<file path="config.mk">
export PLATFORM = asap7
export DESIGN_NAME = serial_adder_ctrl_flat
export DESIGN_NICKNAME = d
export VERILOG_FILES = /design/src/rtl/serial_adder_ctrl_if.sv /design/src/rtl/serial_adder_ctrl.sv /design/src/flat_wrapper.sv
export SDC_FILE = /design/constraint.sdc
export NUM_CORES = 1
export LEC_CHECK = 0
export BUFFER_PORTS_ARGS = -buffer_cell BUFx2_ASAP7_75t_R
export CAP_MARGIN = 20
export CELL_PAD_IN_SITES_DETAIL_PLACEMENT = 1
export CELL_PAD_IN_SITES_GLOBAL_PLACEMENT = 1
export CORE_ASPECT_RATIO = 1.1
export CORE_MARGIN = 1.5
export CORE_UTILIZATION = 47
export CORNER = TC
export DETAILED_ROUTE_END_ITERATION = 16
export GPL_ROUTABILITY_DRIVEN = 0
export HOLD_SLACK_MARGIN = 5.0
export PLACE_DENSITY_LB_ADDON = 0.1
export SLEW_MARGIN = 40
export SYNTH_ARGS = -nofsm -noshare
export SYNTH_HDL_FRONTEND = slang
export SYNTH_SLANG_ARGS = --single-unit
export TNS_END_PERCENT = 20
</file>
<file path="constraint.sdc">
# times in ps, capacitances in fF
create_clock -name clk -period 532 [get_ports clk]
set_clock_uncertainty 5 [all_clocks]
set_input_delay 53.2 -clock clk [delete_from_list [all_inputs] [get_ports clk]]
set_output_delay 53.2 -clock clk [all_outputs]
set_load 3 [all_outputs]
</file>
<file path="src/rtl/serial_adder_ctrl_if.sv">
// Operand request and result handshake bundle for serial_adder_ctrl.
// The master side supplies operands and consumes results; the slave is the controller.
interface serial_adder_ctrl_if #(parameter int WIDTH = 8);
  logic             in_valid;
  logic             in_ready;
  logic [WIDTH-1:0] op_a;
  logic [WIDTH-1:0] op_b;
  logic             op_cin;
  logic             out_valid;
  logic             out_ready;
  logic [WIDTH-1:0] res_sum;
  logic             res_cout;
  logic             res_ovf;

  modport master (
    output in_valid, op_a, op_b, op_cin, out_ready,
    input  in_ready, out_valid, res_sum, res_cout, res_ovf
  );

  modport slave (
    input  in_valid, op_a, op_b, op_cin, out_ready,
    output in_ready, out_valid, res_sum, res_cout, res_ovf
  );
endinterface

</file>
<file path="src/rtl/serial_adder_ctrl.sv">
// Bit-serial adder controller: streams operand bit pairs LSB first through one
// external full-adder cell and collects sum, carry-out and signed overflow.
module serial_adder_ctrl #(
  parameter int WIDTH = 8
) (
  input  logic                 clk,
  input  logic                 rst_n,
  serial_adder_ctrl_if.slave   bus,
  output logic                 fa_in1,
  output logic                 fa_in2,
  output logic                 fa_cin,
  input  logic                 fa_sum,
  input  logic                 fa_cout
);

  localparam int CW = $clog2(WIDTH);
  localparam logic [CW-1:0] LAST = CW'(WIDTH - 1);

  localparam logic [1:0] IDLE = 2'd0;
  localparam logic [1:0] RUN  = 2'd1;
  localparam logic [1:0] DONE = 2'd2;

  logic [1:0]       state;
  logic [WIDTH-1:0] a_sh;
  logic [WIDTH-1:0] b_sh;
  logic [WIDTH-1:0] sum_sh;
  logic             carry;
  logic [CW-1:0]    cnt;
  logic             cout_q;
  logic             ovf_q;

  // On the last bit, carry still holds the carry into the MSB, so overflow is carry ^ fa_cout.
  always_ff @(posedge clk or negedge rst_n) begin
    if (!rst_n) begin
      state  <= IDLE;
      a_sh   <= '0;
      b_sh   <= '0;
      sum_sh <= '0;
      carry  <= 1'b0;
      cnt    <= '0;
      cout_q <= 1'b0;
      ovf_q  <= 1'b0;
    end else begin
      case (state)
        IDLE: begin
          if (bus.in_valid) begin
            a_sh  <= bus.op_a;
            b_sh  <= bus.op_b;
            carry <= bus.op_cin;
            cnt   <= '0;
            state <= RUN;
          end
        end
        RUN: begin
          sum_sh <= {fa_sum, sum_sh[WIDTH-1:1]};
          carry  <= fa_cout;
          a_sh   <= a_sh >> 1;
          b_sh   <= b_sh >> 1;
          if (cnt == LAST) begin
            cout_q <= fa_cout;
            ovf_q  <= carry ^ fa_cout;
            state  <= DONE;
          end else begin
            cnt <= cnt + CW'(1);
          end
        end
        DONE: begin
          if (bus.out_ready) begin
            state <= IDLE;
          end
        end
        default: state <= IDLE;
      endcase
    end
  end

  assign bus.in_ready  = (state == IDLE);
  assign bus.out_valid = (state == DONE);
  assign bus.res_sum   = sum_sh;
  assign bus.res_cout  = cout_q;
  assign bus.res_ovf   = ovf_q;

  assign fa_in1 = (state == RUN) & a_sh[0];
  assign fa_in2 = (state == RUN) & b_sh[0];
  assign fa_cin = (state == RUN) & carry;

endmodule

</file>
<file path="src/flat_wrapper.sv">
// flat-port wrapper written by rule: the top's interface ports become plain ports
module serial_adder_ctrl_flat 
#(
  parameter int WIDTH = 8
)
  (clk, rst_n, fa_in1, fa_in2, fa_cin, fa_sum, fa_cout, bus_in_valid, bus_op_a, bus_op_b, bus_op_cin, bus_out_ready, bus_in_ready, bus_out_valid, bus_res_sum, bus_res_cout, bus_res_ovf);
  serial_adder_ctrl_if #(.WIDTH(WIDTH)) bus_i ();
  input  logic clk;
  input  logic rst_n;
  output logic fa_in1;
  output logic fa_in2;
  output logic fa_cin;
  input  logic fa_sum;
  input  logic fa_cout;
  input wire logic [$bits(bus_i.in_valid)-1:0] bus_in_valid;
  input wire logic [$bits(bus_i.op_a)-1:0] bus_op_a;
  input wire logic [$bits(bus_i.op_b)-1:0] bus_op_b;
  input wire logic [$bits(bus_i.op_cin)-1:0] bus_op_cin;
  input wire logic [$bits(bus_i.out_ready)-1:0] bus_out_ready;
  output wire logic [$bits(bus_i.in_ready)-1:0] bus_in_ready;
  output wire logic [$bits(bus_i.out_valid)-1:0] bus_out_valid;
  output wire logic [$bits(bus_i.res_sum)-1:0] bus_res_sum;
  output wire logic [$bits(bus_i.res_cout)-1:0] bus_res_cout;
  output wire logic [$bits(bus_i.res_ovf)-1:0] bus_res_ovf;
  assign bus_i.in_valid = bus_in_valid;
  assign bus_i.op_a = bus_op_a;
  assign bus_i.op_b = bus_op_b;
  assign bus_i.op_cin = bus_op_cin;
  assign bus_i.out_ready = bus_out_ready;
  assign bus_in_ready = bus_i.in_ready;
  assign bus_out_valid = bus_i.out_valid;
  assign bus_res_sum = bus_i.res_sum;
  assign bus_res_cout = bus_i.res_cout;
  assign bus_res_ovf = bus_i.res_ovf;
  serial_adder_ctrl #(.WIDTH(WIDTH)) u_core (.clk(clk), .rst_n(rst_n), .bus(bus_i), .fa_in1(fa_in1), .fa_in2(fa_in2), .fa_cin(fa_cin), .fa_sum(fa_sum), .fa_cout(fa_cout));
endmodule
</file>
<file path="asap7_excerpts/config.mk">
# Some lines of asap7/config.mk
# The design's config.mk overrides what is set with ?=.
export DONT_USE_CELLS          = *x1p*_ASAP7* *xp*_ASAP7*
export DONT_USE_CELLS          += SDF* ICG*
export IO_PLACER_H             ?= M4
export IO_PLACER_V             ?= M5
export PLACE_DENSITY ?= 0.60
export MIN_ROUTING_LAYER       ?= M2
export MIN_CLK_ROUTING_LAYER   ?= M4
export MAX_ROUTING_LAYER       ?= M7
</file>
<file path="asap7_excerpts/tech.lef">
# Some lines of asap7/lef/asap7_tech_1x_201209.lef
LAYER M2
  TYPE ROUTING ;
  DIRECTION HORIZONTAL ;
  WIDTH 0.018 ;
  PITCH 0.045 0.036 ;
END M2
LAYER M3
  TYPE ROUTING ;
  DIRECTION VERTICAL ;
  PITCH 0.036 ;
  WIDTH 0.018 ;
END M3
LAYER M4
  TYPE ROUTING ;
  DIRECTION HORIZONTAL ;
  PITCH 0.048 ;
  WIDTH 0.024 ;
END M4
LAYER M5
  TYPE ROUTING ;
  DIRECTION VERTICAL ;
  PITCH 0.048 ;
  WIDTH 0.024 ;
END M5
LAYER M6
  TYPE ROUTING ;
  DIRECTION HORIZONTAL ;
  PITCH 0.064 ;
  WIDTH 0.032 ;
END M6
LAYER M7
  TYPE ROUTING ;
  DIRECTION VERTICAL ;
  PITCH 0.064 ;
  WIDTH 0.032 ;
  TYPE ROUTING ;
  DIRECTION VERTICAL ;
END M7
# Some lines of asap7/lef/asap7sc7p5t_28_R_1x_220121a.lef
SITE asap7sc7p5t
  CLASS CORE ;
  SIZE 0.054 BY 0.270 ;
END asap7sc7p5t
</file>
<file path="asap7_excerpts/setRC.tcl">
# Some lines of asap7/setRC.tcl
# Resistance in kohm and capacitance in fF, per um of wire. Final timing uses extracted values instead.
set_layer_rc -layer M2 -resistance 4.62311E-02 -capacitance 1.84542E-01
set_layer_rc -layer M3 -resistance 3.63251E-02 -capacitance 1.53955E-01
set_layer_rc -layer M4 -resistance 2.03083E-02 -capacitance 1.89434E-01
set_layer_rc -layer M5 -resistance 1.93005E-02 -capacitance 1.71593E-01
set_layer_rc -layer M6 -resistance 1.18619E-02 -capacitance 1.76146E-01
set_layer_rc -layer M7 -resistance 1.25311E-02 -capacitance 1.47030E-01
set_wire_rc -signal -resistance 3.23151E-02 -capacitance 1.73323E-01
set_wire_rc -clock -resistance 5.13971E-02 -capacitance 1.44549E-01
</file>
<file path="asap7_excerpts/cells.lib">
/* Excerpt of the cell library that the flow read, with its values unchanged. It holds, for a
   selection of cell families, the type with the most total area after synthesis of run 1. Some
   cells of the worst setup path after layout of run 1 are included. Delay tables are given for some
   arcs of that path. All files have the units and conditions of the first. Other cells, attributes
   and tables are omitted. */
/* asap7/lib/NLDM/asap7sc7p5t_AO_RVT_TT_nldm_211120.lib.gz */
library (asap7sc7p5t_AO_RVT_TT_nldm_211120) {
  delay_model : table_lookup;
  capacitive_load_unit (1,ff);
  leakage_power_unit : "1pW";
  time_unit : "1ps";
  voltage_unit : "1V";
  input_threshold_pct_fall : 50;
  input_threshold_pct_rise : 50;
  nom_temperature : 25;
  nom_voltage : 0.7;
  output_threshold_pct_fall : 50;
  output_threshold_pct_rise : 50;
  slew_lower_threshold_pct_fall : 10;
  slew_lower_threshold_pct_rise : 10;
  slew_upper_threshold_pct_fall : 90;
  slew_upper_threshold_pct_rise : 90;
  operating_conditions (PVT_0P7V_25C) {
    process : 1;
    temperature : 25;
    voltage : 0.7;
  }
  cell (AOI21x1_ASAP7_75t_R) {
    area : 0.11664;
    leakage_power () {
      value : 126.959;
    }
    pin (Y) {
      direction : output;
      function : "(!A1 * !B) + (!A2 * !B)";
      max_capacitance : 23.04;
    }
    pin (A1) {
      direction : input;
      capacitance : 1.11252;
    }
    pin (A2) {
      direction : input;
      capacitance : 0.963289;
    }
    pin (B) {
      direction : input;
      capacitance : 1.13437;
    }
  }
}
/* asap7/lib/NLDM/asap7sc7p5t_OA_RVT_TT_nldm_211120.lib.gz */
library (asap7sc7p5t_OA_RVT_TT_nldm_211120) {
  cell (OA211x2_ASAP7_75t_R) {
    area : 0.11664;
    leakage_power () {
      value : 158.446;
    }
    pin (Y) {
      direction : output;
      function : "(A1 * B * C) + (A2 * B * C)";
      max_capacitance : 92.16;
    }
    pin (A1) {
      direction : input;
      capacitance : 0.488092;
    }
    pin (A2) {
      direction : input;
      capacitance : 0.516908;
    }
    pin (B) {
      direction : input;
      capacitance : 0.393812;
    }
    pin (C) {
      direction : input;
      capacitance : 0.404454;
    }
  }
}
/* asap7/lib/NLDM/asap7sc7p5t_SEQ_RVT_TT_nldm_220123.lib */
library (asap7sc7p5t_SEQ_RVT_TT_nldm_220123) {
  lu_table_template (delay_template_7x7) {
    variable_1 : input_net_transition;
    variable_2 : total_output_net_capacitance;
  }
  cell (DFFASRHQNx1_ASAP7_75t_R) {
    area : 0.37908;
    leakage_power () {
      value : 288.555;
    }
    pin (QN) {
      direction : output;
      function : "IQN";
      max_capacitance : 46.08;
      timing () {
        related_pin : "CLK";
        timing_sense : non_unate;
        timing_type : rising_edge;
        cell_fall (delay_template_7x7) {
          index_1 ("5, 10, 20, 40, 80, 160, 320");
          index_2 ("0.72, 1.44, 2.88, 5.76, 11.52, 23.04, 46.08");
          values ( \
            "52.3163, 58.133, 67.2161, 80.6453, 102.26, 141.037, 216.121", \
            "54.0278, 59.8579, 68.9454, 82.3745, 103.994, 142.767, 217.848", \
            "57.3852, 63.2169, 72.3062, 85.7377, 107.359, 146.133, 221.215", \
            "63.0432, 68.8819, 77.9739, 91.4094, 113.046, 151.79, 226.828", \
            "71.2421, 77.1001, 86.1947, 99.6339, 121.274, 160.028, 235.072", \
            "82.509, 88.3227, 97.4044, 110.844, 132.466, 171.227, 246.26", \
            "97.6352, 103.419, 112.47, 125.896, 147.549, 186.348, 261.403" \
          );
        }
      }
    }
    pin (CLK) {
      direction : input;
      capacitance : 0.462899;
    }
    pin (D) {
      direction : input;
      capacitance : 0.561679;
    }
    pin (RESETN) {
      direction : input;
      capacitance : 0.73979;
    }
    pin (SETN) {
      direction : input;
      capacitance : 1.07945;
    }
    ff (IQN,IQNN) {
      clear : "!SETN";
      clocked_on : "CLK";
      next_state : "!D";
      preset : "!RESETN";
    }
  }
}
/* asap7/lib/NLDM/asap7sc7p5t_SIMPLE_RVT_TT_nldm_211120.lib.gz */
library (asap7sc7p5t_SIMPLE_RVT_TT_nldm_211120) {
  lu_table_template (delay_template_7x7_x1) {
    variable_1 : input_net_transition;
    variable_2 : total_output_net_capacitance;
  }
  cell (NAND2x1_ASAP7_75t_R) {
    area : 0.08748;
    pin (Y) {
      direction : output;
      function : "(!A) + (!B)";
      max_capacitance : 46.08;
      timing () {
        related_pin : "A";
        timing_sense : negative_unate;
        timing_type : combinational;
        cell_rise (delay_template_7x7_x1) {
          index_1 ("5, 10, 20, 40, 80, 160, 320");
          index_2 ("0.72, 1.44, 2.88, 5.76, 11.52, 23.04, 46.08");
          values ( \
            "10.3771, 13.3413, 19.1228, 30.5845, 53.379, 98.8811, 189.833", \
            "12.0925, 15.154, 20.9162, 32.3863, 55.2153, 100.62, 191.583", \
            "15.7507, 18.7545, 24.5881, 36.0576, 58.8838, 104.254, 195.214", \
            "21.3315, 25.3203, 32.1452, 43.7216, 66.2966, 111.945, 202.613", \
            "29.1912, 34.8475, 43.9521, 58.3469, 81.6269, 126.7, 217.199", \
            "40.4332, 48.1528, 60.5689, 80.4883, 110.823, 157.212, 247.532", \
            "57.4361, 67.6185, 84.5849, 111.54, 153.242, 214.379, 309.309" \
          );
        }
      }
    }
    pin (A) {
      direction : input;
      capacitance : 0.990183;
    }
    pin (B) {
      direction : input;
      capacitance : 0.990331;
    }
  }
  cell (NOR2x1_ASAP7_75t_R) {
    area : 0.08748;
    pin (Y) {
      direction : output;
      function : "(!A * !B)";
      max_capacitance : 46.08;
      timing () {
        related_pin : "B";
        timing_sense : negative_unate;
        timing_type : combinational;
        cell_fall (delay_template_7x7_x1) {
          index_1 ("5, 10, 20, 40, 80, 160, 320");
          index_2 ("0.72, 1.44, 2.88, 5.76, 11.52, 23.04, 46.08");
          values ( \
            "7.43746, 9.9339, 14.7059, 24.0768, 42.7838, 80.1094, 154.764", \
            "9.06089, 11.5417, 16.4448, 25.7787, 44.5342, 81.8424, 156.466", \
            "11.6821, 14.8341, 19.867, 29.299, 48.0189, 85.2409, 159.968", \
            "15.2783, 19.5744, 26.2043, 36.3938, 55.0684, 92.5107, 166.811", \
            "20.1884, 25.9605, 35.1044, 48.7026, 69.7167, 107.044, 181.205", \
            "26.9752, 34.8514, 47.2917, 66.0905, 94.0984, 135.964, 210.14", \
            "36.3657, 47.0843, 63.6853, 89.4632, 127.108, 184.665, 268.804" \
          );
        }
      }
    }
    pin (A) {
      direction : input;
      capacitance : 1.00136;
    }
    pin (B) {
      direction : input;
      capacitance : 1.01718;
    }
  }
  cell (OR3x1_ASAP7_75t_R) {
    area : 0.08748;
    leakage_power () {
      value : 98.7865;
    }
    pin (Y) {
      direction : output;
      function : "(A) + (B) + (C)";
      max_capacitance : 46.08;
    }
    pin (A) {
      direction : input;
      capacitance : 0.591509;
    }
    pin (B) {
      direction : input;
      capacitance : 0.553062;
    }
    pin (C) {
      direction : input;
      capacitance : 0.553348;
    }
  }
}
</file>
# ---- Yosys cells after proc, flatten, opt, wreduce, memory -nomap -nowiden
# Cells that the tools add are included.
dict set report classes {
  n_addsub 1
  eq_ne 7
  muxes 13
  bitwise_logic 4
  n_reduce_logical 6
}
# op n
set op_table {}
lappend op_table {{8-bit one-hot mux with 2 select lines} 2}
lappend op_table {{8-bit two-way mux} 2}
lappend op_table {{2-bit two-way mux} 3}
lappend op_table {{3-bit two-way mux} 2}
lappend op_table {{2-bit inequality test (second input constant)} 3}
lappend op_table {{2-bit one-hot mux with 3 select lines} 1}
lappend op_table {{3-bit one-hot mux with 2 select lines} 1}
lappend op_table {{3-bit AND reduction} 2}
lappend op_table {{2-bit AND reduction} 2}
lappend op_table {{3-bit by 1-bit adder with 3-bit output (second input constant)} 1}
lappend op_table {{1-bit AND} 3}
lappend op_table {{3-bit equality test (second input constant)} 1}
lappend op_table {{2-bit by 1-bit equality test with 1-bit output (second input constant)} 1}
lappend op_table {{2-bit equality test (second input constant)} 1}
lappend op_table {{2-bit zero test} 1}
lappend op_table {{2-bit by 1-bit inequality test with 1-bit output (second input constant)} 1}
lappend op_table {{1-bit one-hot mux with 2 select lines} 1}
lappend op_table {{2-bit nonzero test} 1}
lappend op_table {{1-bit two-way mux} 1}
lappend op_table {{1-bit XOR} 1}
dict set report word_totals {
  ff_bits 32
  inputBits 23
  output_inout_bits 15
  wordCells 39
}

# ---- Longest topological paths before layout
# Gate-level depths: netlist of run 1.
dict set report depth {
  ltp_word 3
  depth_mapped 6
  depth_no_buf 4
}

# ---- Worst setup path after synthesis of run 1
# No wires, ideal clock.
dict set report synth_path {
  path_kind {register to register}
  startpoint {reg u_core.state[0]}
  endpoint {reg u_core.a_sh[4]}
  setup_ps 24.2
  arrival_ps 190.3
  required_time_ps 502.8
  setup_slack_ps 312.5
  stages_incl_launch_ff 6
  n_path_buf 2
  period_less_slack_ps 219.5
  cell_sequence {DFFASRHQNx1 -> BUFx6f -> BUFx2 -> OR3x1 -> OA211x2 -> AOI21x1}
}
dict set report synth_via {
  elab_chain_cells 3
  elab_cells_between_ends 6
  classes_between {eq/ne: 2; mux: 1; reduce/logical: 3}
}
# element line_no
set synth_rtl {}
lappend synth_rtl {{from (decl)} serial_adder_ctrl.sv:23} ;# logic [1:0] state;
lappend synth_rtl {{from (signal assigned)} serial_adder_ctrl.sv:35} ;# state <= IDLE;
lappend synth_rtl {{from (signal assigned)} serial_adder_ctrl.sv:51} ;# state <= RUN;
lappend synth_rtl {{from (signal assigned)} serial_adder_ctrl.sv:62} ;# state <= DONE;
lappend synth_rtl {{2-bit by 1-bit equality test with 1-bit output or 2-bit zero test (tied branches)} serial_adder_ctrl.sv:44} ;# case (state)
lappend synth_rtl {{2-bit nonzero test (no line) or 2-bit inequality test (tied branches)} n/a}
lappend synth_rtl {{2-bit AND reduction (no line)} n/a}
lappend synth_rtl {{to (signal assigned)} serial_adder_ctrl.sv:47} ;# a_sh <= bus.op_a;
lappend synth_rtl {{to (signal assigned)} serial_adder_ctrl.sv:57} ;# a_sh <= a_sh >> 1;
lappend synth_rtl {{to (decl)} serial_adder_ctrl.sv:24} ;# logic [WIDTH-1:0] a_sh;
# Several ways; a longest one is shown, not always the timed one.
# A chain may end at the register's enable or synchronous reset.

# ---- Worst setup path in the final report of run 1
dict set report layout_path {
  startpoint {reg u_core.state[1]}
  endpoint {out fa_in1}
}
dict set report layout_via {
  elab_chain_cells 2
}
# element line_no
set layout_rtl {}
lappend layout_rtl {{2-bit by 1-bit equality test with 1-bit output} serial_adder_ctrl.sv:83} ;# assign fa_in1 = (state == RUN) & a_sh[0];
lappend layout_rtl {{1-bit AND} serial_adder_ctrl.sv:83}
lappend layout_rtl {{to (decl)} flat_wrapper.sv:10} ;# output logic fa_in1;
# Every way passes these cells.

# ---- Cells and area after synthesis of run 1, for the excerpt's cell types
# lib_cell n area_um2
set synth_cells_by_type {}
lappend synth_cells_by_type {DFFASRHQNx1 32 12.131}
lappend synth_cells_by_type {OR3x1 23 2.012}
lappend synth_cells_by_type {AOI21x1 15 1.750}
lappend synth_cells_by_type {OA211x2 14 1.633}
lappend synth_cells_by_type {NAND2x1 6 0.525}
lappend synth_cells_by_type {NOR2x1 4 0.350}
lappend synth_cells_by_type {{other types (16)} 71 5.555}
lappend synth_cells_by_type {{all cells} 165 23.955}

# ---- Cell delays on the worst setup path of the routed design of run 1
# Extracted parasitics: loads include the wires, and delays are computed at the effective capacitance, not at the whole load.
dict set report layout_launch {
  path_kind {register to output}
  launch_clock_arrival_ps 51.6
}
# lib_cell pins edges wire_delay_in_ps input_slew_ps load_fF cell_delay_ps t_out_ps
set layout_path_arcs {}
lappend layout_path_arcs {DFFASRHQNx1 {CLK -> QN} {rise -> fall} 0.0 32.0 9.38 101.7 153.4}
lappend layout_path_arcs {NAND2x1 {A -> Y} {fall -> rise} 1.6 84.7 7.42 66.2 221.2}
lappend layout_path_arcs {NOR2x1 {B -> Y} {rise -> fall} 1.2 85.0 0.61 19.7 242.1}
lappend layout_path_arcs {BUFx2 {A -> Y} {fall -> fall} 0.0 20.9 3.15 27.4 269.6}
dict set report layout_path_end {
  arrival_ps 269.9
  required_time_ps 473.8
  setup_slack_ps 203.9
}

==> impl_metrics.env, run 1 <==
export IMPL_path_max_fanout=10
export IMPL_clk_latency_ps=53
export IMPL_grt_use_m3_pct=12.3
export IMPL_numClockSinks=32
export IMPL_seqPwrFrac_pct=34.7
export IMPL_yosys_warnings=1
export IMPL_core_um2=49.2
export IMPL_routedWlPerCell_um=1.79
export IMPL_routed_wl_um=511
export IMPL_io_buffers=37
export IMPL_dp_hpwl_um=371
export IMPL_worstPathArrival_ps=270
export IMPL_cts_clk_slew_worst_paths_ps=32
export IMPL_synth_distinct_cells=22
export IMPL_grt_max_degree=33
export IMPL_core_rowCount=27
export IMPL_die_x_um=9.81
export IMPL_reg2reg_depth=5
export IMPL_viasPerCell=6.11
export IMPL_p_per_area_nw_per_um2=15100
export IMPL_synth_cells=165
export IMPL_fin_area_um2=29.3
export IMPL_syn_avg_cell_area_um2=0.145
export IMPL_grt_util_m2_pct=12.7
export IMPL_pwr_share_clk_pct=10.3
export IMPL_path_buf_inv=1
export IMPL_worstSetupStartpointType="flip-flop"
export IMPL_end_kind="output pin"
export IMPL_p_int_uw=260
export IMPL_min_period_ps=328
export IMPL_grt_pass1_vias=1651
export IMPL_syn2layout_area_growth_pct=22.5
export IMPL_timing_worst_slew_pin_value_ps=180
export IMPL_placed_cell_area_um2=28.6
export IMPL_drv_cap=0
export IMPL_antennaDiodeCount=0
export IMPL_yosysSeqAreaShare_pct=50.6
export IMPL_vias=1747
export IMPL_clock_path_buffers=2
export IMPL_cts_setup_buffers=0
export IMPL_initial_core_util_pct=48.7
export IMPL_whs_path_depth=3
export IMPL_crit_chain="NAND2x1, NOR2x1, BUFx2"
export IMPL_busiest_layer="M2"
export IMPL_crit_slowest_cell="DFFASRHQNx1"
export IMPL_grt_total_usage_pct=6.19
export IMPL_setup_tns_ps=0
export IMPL_crit_required_ps=474
export IMPL_setup_violations=0
export IMPL_p_sw_share_pct=41.3
export IMPL_ant_nets=0
export IMPL_critical_path_depth=3
export IMPL_critPathKind="reg -> out"
export IMPL_cts_tree="built"
export IMPL_drc=0
export IMPL_status="completed"
export IMPL_grt_pass1_wl_um=826
export IMPL_postCtsHoldBufs=0
export IMPL_combPwrFrac_pct=54.9
export IMPL_cts_resized=0
export IMPL_hold_viol_final=0
export IMPL_cts_max_level=2
export IMPL_critPathTopFamily="flip-flops"
export IMPL_fin_crit_sh_pct=61.7
export IMPL_die_area_um2=103
export IMPL_synth_seq_cells=32
export IMPL_slew_viol_final=0
export IMPL_fmax_mhz=3050
export IMPL_layout_drive_gt1_share_pct=34.1
export IMPL_synth_cell_area_um2=24.0
export IMPL_ir_worst_vdd_mv=2.30
export IMPL_grt_use_m4_pct=3.07
export IMPL_num_nets_final=254
export IMPL_firstDrtPassIters=2
export IMPL_power_uw=443
export IMPL_cts_buffers=5
export IMPL_hold_path_class="in -> reg"
export IMPL_drt_iter0_markers=31
export IMPL_die_h_um=10.5
export IMPL_switchingPower_uw=183
export IMPL_p_leak_nw=17.6
export IMPL_maxSlewHeadroom_pct=43.6
export IMPL_cts_root_buf="BUFx2"
export IMPL_ios=38
export IMPL_grt_overflow=0
export IMPL_slowest_delay_ps=102
export IMPL_rsz0062_at_grt="false"
-- registers in the layout, indices dropped and copies added, names as in the netlist --
| signal | flops |
|---|---|
| u_core.state | 2 |
| u_core.cnt | 3 |
| u_core.b_sh | 8 |
| u_core.carry | 1 |
| u_core.bus.res_cout | 1 |
| u_core.bus.res_ovf | 1 |
| u_core.a_sh | 8 |
| u_core.bus.res_sum | 8 |
-- metrics by stage --
stage	cells	setup WS (ps)	hold slack [ps]	util [%]
floorplan	196	313	27.0	-
global placement	278	271	51.9	58.2
detailed placement	278	263	52.8	58.2
CTS	286	200	11.8	59.6
global route	286	192	10.2	59.6
finish	286	204	12.9	59.6
-- layout by cell type (no fill, tap or decap) --
| cell | count |
|---|---|
| BUFx2 | 42 |
| DFFASRHQNx1 | 32 |
| TIEHIx1 | 32 |
| INVx1 | 27 |
| OR3x1 | 23 |
| AOI21x1 | 15 |
| OA211x2 | 14 |
| OA21x2 | 11 |
| NAND2x1 | 6 |
| AO21x1 | 5 |
| AND2x2 | 4 |
| NOR2x1 | 4 |
| AND3x1 | 3 |
| INVx4 | 2 |
| OAI21x1 | 2 |
| OR4x1 | 2 |
| AO32x1 | 2 |
| INVx5 | 1 |
| OR2x2 | 1 |
| XOR2x2 | 1 |
| BUFx10 | 1 |
| INVx3 | 1 |
| BUFx3 | 1 |
-- kinds of logic (layout without fill, tap and decap cells) --
logic type	count (synthesis)	after routing	share of synthesized area, %
xor+xnor	1	1	0.670
buf+inv	39	75	10.1
other cells	1	32	0.183
simple gates	43	43	15.8
flops	32	32	50.6
compound gates	49	49	22.6
-- power by group through the flow --
stage	sequential [mW]	clock, mW	combinational [mW]
2_1_floorplan	0.149	0	0.223
3_3_place_gp	0.155	0	0.240
3_5_place_dp	0.157	0	0.244
4_1_cts	0.154	0.0458	0.245
5_1_grt	0.156	0.0475	0.256
6_report	0.154	0.0457	0.243
-- cell type report --
type	instances	area, µm²
clock inverters	2	0.160
flip-flops and latches	32	12.1
inverters	29	1.37
tie cells	32	1.40
multi-input cells	93	9.36
well taps	54	1.57
repair buffers	38	2.78
clock buffers	6	0.569
fillers	373	19.9
-- routing by layer --
layer | vias up | routed length (µm)
M5 | 0 | 19
M1 | 651 | -
M3 | 85 | 253
M7 | - | 0
M4 | 22 | 48
M2 | 989 | 190
M6 | 0 | 0
-- worst paths after layout --
check / start / end / slack [ps]
max: u_core.state[1] / fa_in1 / 204
max reg2reg: u_core.state[0] / u_core.bus.res_cout / 257
max in group asynchronous: rst_n / u_core.b_sh[2] / 473
min in group asynchronous: rst_n / u_core.bus.res_sum[1] / 13
min: bus_out_ready / u_core.state[1] / 13
min reg2reg: u_core.a_sh[6] / u_core.a_sh[6] / 51
-- worst register-to-register path, stage by stage (launching register included) --
cell and delay [ps]:
DFFASRHQNx1 80, BUFx3 48, OR4x1 53, OR2x2 35
NAND2x1 14, OA21x2 23
-- cells in the mapped netlist (all sizes together) --
master / count / area [µm²]
AND3: 3 / 0.262
OR4: 2 / 0.204
OA211: 14 / 1.63
DFFASRHQN: 32 / 12.1
TIEHI: 1 / 0.0437
XOR2: 1 / 0.160
AO21: 5 / 0.437
NAND2: 6 / 0.525
OR2: 1 / 0.0875
OA21: 11 / 1.12
OR3: 23 / 2.01
INV: 29 / 1.37
BUF: 10 / 1.05
NOR2: 4 / 0.350
OAI21: 2 / 0.233
AO32: 2 / 0.233
AOI21: 15 / 1.75
AND2: 4 / 0.350
No activity file was read; power rests on OpenSTA's default activity.
==> run 2: changes to the inputs <==
Settings changed: CORE_UTILIZATION 47 to 44.
Clock period 532 ps to 330 ps, I/O delays scaled along.
==> impl_metrics.env, run 2 (synthesized netlist as in run 1, its figures left out) <==
export IMPL_switchingPower_uw=293
export IMPL_cts_resized=0
export IMPL_status="completed"
export IMPL_fin_area_um2=30.4
export IMPL_slowest_delay_ps=103
export IMPL_power_uw=737
export IMPL_pwr_share_clk_pct=12.3
export IMPL_worstPathArrival_ps=275
export IMPL_rsz0062_at_grt="false"
export IMPL_layoutNonFillerInstCount=298
export IMPL_setup_tns_ps=0
export IMPL_p_leak_nw=18.8
export IMPL_cts_root_buf="BUFx2"
export IMPL_die_area_um2=108
export IMPL_combPwrFrac_pct=53.5
export IMPL_timing_worst_slew_pin_value_ps=145
export IMPL_grt_total_usage_pct=6.19
export IMPL_vias=1808
export IMPL_grt_overflow=0
export IMPL_fmax_mhz=3200
export IMPL_numClockSinks=32
export IMPL_p_sw_share_pct=39.8
export IMPL_clk_latency_ps=52
export IMPL_slew_viol_final=0
export IMPL_grt_pass1_wl_um=848
export IMPL_viasPerCell=6.07
export IMPL_seq_area_um2=12.1
export IMPL_clock_path_buffers=2
export IMPL_p_per_area_nw_per_um2=24300
export IMPL_antennaDiodeCount=0
export IMPL_setup_slack_ps=17.2
export IMPL_layout_common_cells="BUFx2, DFFASRHQNx1, TIEHIx1, INVx1, OR3x1"
export IMPL_critPathKind="reg -> out"
export IMPL_placed_cell_area_um2=28.8
export IMPL_seqPwrFrac_pct=34.2
export IMPL_postCtsHoldBufs=8
export IMPL_fin_crit_sh_pct=94.8
export IMPL_ant_nets=0
export IMPL_syn2layout_area_growth_pct=26.8
export IMPL_cts_clk_slew_worst_paths_ps=33
export IMPL_maxSlewHeadroom_pct=54.8
export IMPL_io_buffers=37
export IMPL_hold_path_class="in -> async"
export IMPL_dp_hpwl_um=370
export IMPL_cts_setup_buffers=0
export IMPL_worstSetupStartpointType="flip-flop"
export IMPL_ios=38
export IMPL_hold_viol_final=0
export IMPL_path_buf_inv=2
export IMPL_initial_core_util_pct=45.1
export IMPL_routedWlPerCell_um=1.73
export IMPL_cts_tree="built"
export IMPL_core_rowCount=28
export IMPL_grt_pass1_vias=1769
export IMPL_drv_cap=0
export IMPL_fillers=392
export IMPL_die_x_um=10.0
export IMPL_crit_chain="INVx5, NAND2x1, NOR2x1, BUFx2"
export IMPL_place_inst=281
export IMPL_whs_ps=9.18
export IMPL_drt_iter0_markers=31
export IMPL_routed_wl_um=517
export IMPL_layout_commonest_cell="BUFx2"
export IMPL_grt_max_degree=33
export IMPL_cts_max_level=2
export IMPL_num_nets_final=264
export IMPL_dp_slack_ps=63.9
export IMPL_path_max_fanout=10
export IMPL_core_um2=53.1
export IMPL_setup_violations=0
export IMPL_crit_required_ps=292
export IMPL_critPathTopFamily="flip-flops"
export IMPL_firstDrtPassIters=2
export IMPL_p_int_uw=444
export IMPL_multi_input_area_um2=9.36
export IMPL_layout_drive_gt1_share_pct=36.8
export IMPL_cts_buffers=5
export IMPL_crit_slowest_cell="DFFASRHQNx1"
export IMPL_final_util_pct=57.2
export IMPL_end_kind="output pin"
export IMPL_min_period_ps=313
export IMPL_die_h_um=10.7
export IMPL_drc=0
export IMPL_ir_worst_vdd_mv=3.85
==> run 2: area by class of cell <==
cell class / count / area share (%)
tie: 32 / 4.61
multi-input combinational: 93 / 30.8
inverter: 29 / 4.51
sequential: 32 / 39.9
tap: 56 / 5.38
clock buffer: 8 / 3.12
timing repair buffer: 48 / 11.6
==> run 2: worst paths after layout <==
path | slack (ps) | endpoint | start | depth (start not counted)
hold / removal | 9 | u_core.a_sh[1] | rst_n | 2
setup reg to reg | 61 | u_core.a_sh[7] | u_core.state[0] | 5
setup / recovery | 17 | fa_in2 | u_core.state[0] | 4
hold reg to reg | 51 | u_core.a_sh[5] | u_core.a_sh[5] | 1
min in group clk | 9 | u_core.a_sh[4] | bus_op_a[4] | 4
max in group asynchronous | 275 | u_core.a_sh[7] | rst_n | 2
==> run 2: per-layer routing <==
layer / global-route usage [%] / wire [µm] / share of wire [%] / vias to the layer above
M4: 3.22 / 50 / 9.7 / 22
M3: 12.9 / 257 / 50 / 108
M1: - / - / - / 671
M5: 2.22 / 23 / 4.4 / 0
M7: 0 / 0 / 0 / -
M6: 0 / 0 / 0 / 0
M2: 11.9 / 186 / 36 / 1007
==> run 2: power groups by stage <==
stage	Sequential [mW]	Combinational (mW)	Clock, mW
after global placement	0.254	0.385	0
after detailed placement	0.256	0.393	0
final	0.252	0.395	0.0905
after global routing	0.256	0.415	0.0948
after floorplan	0.239	0.360	0
after CTS	0.252	0.398	0.0913
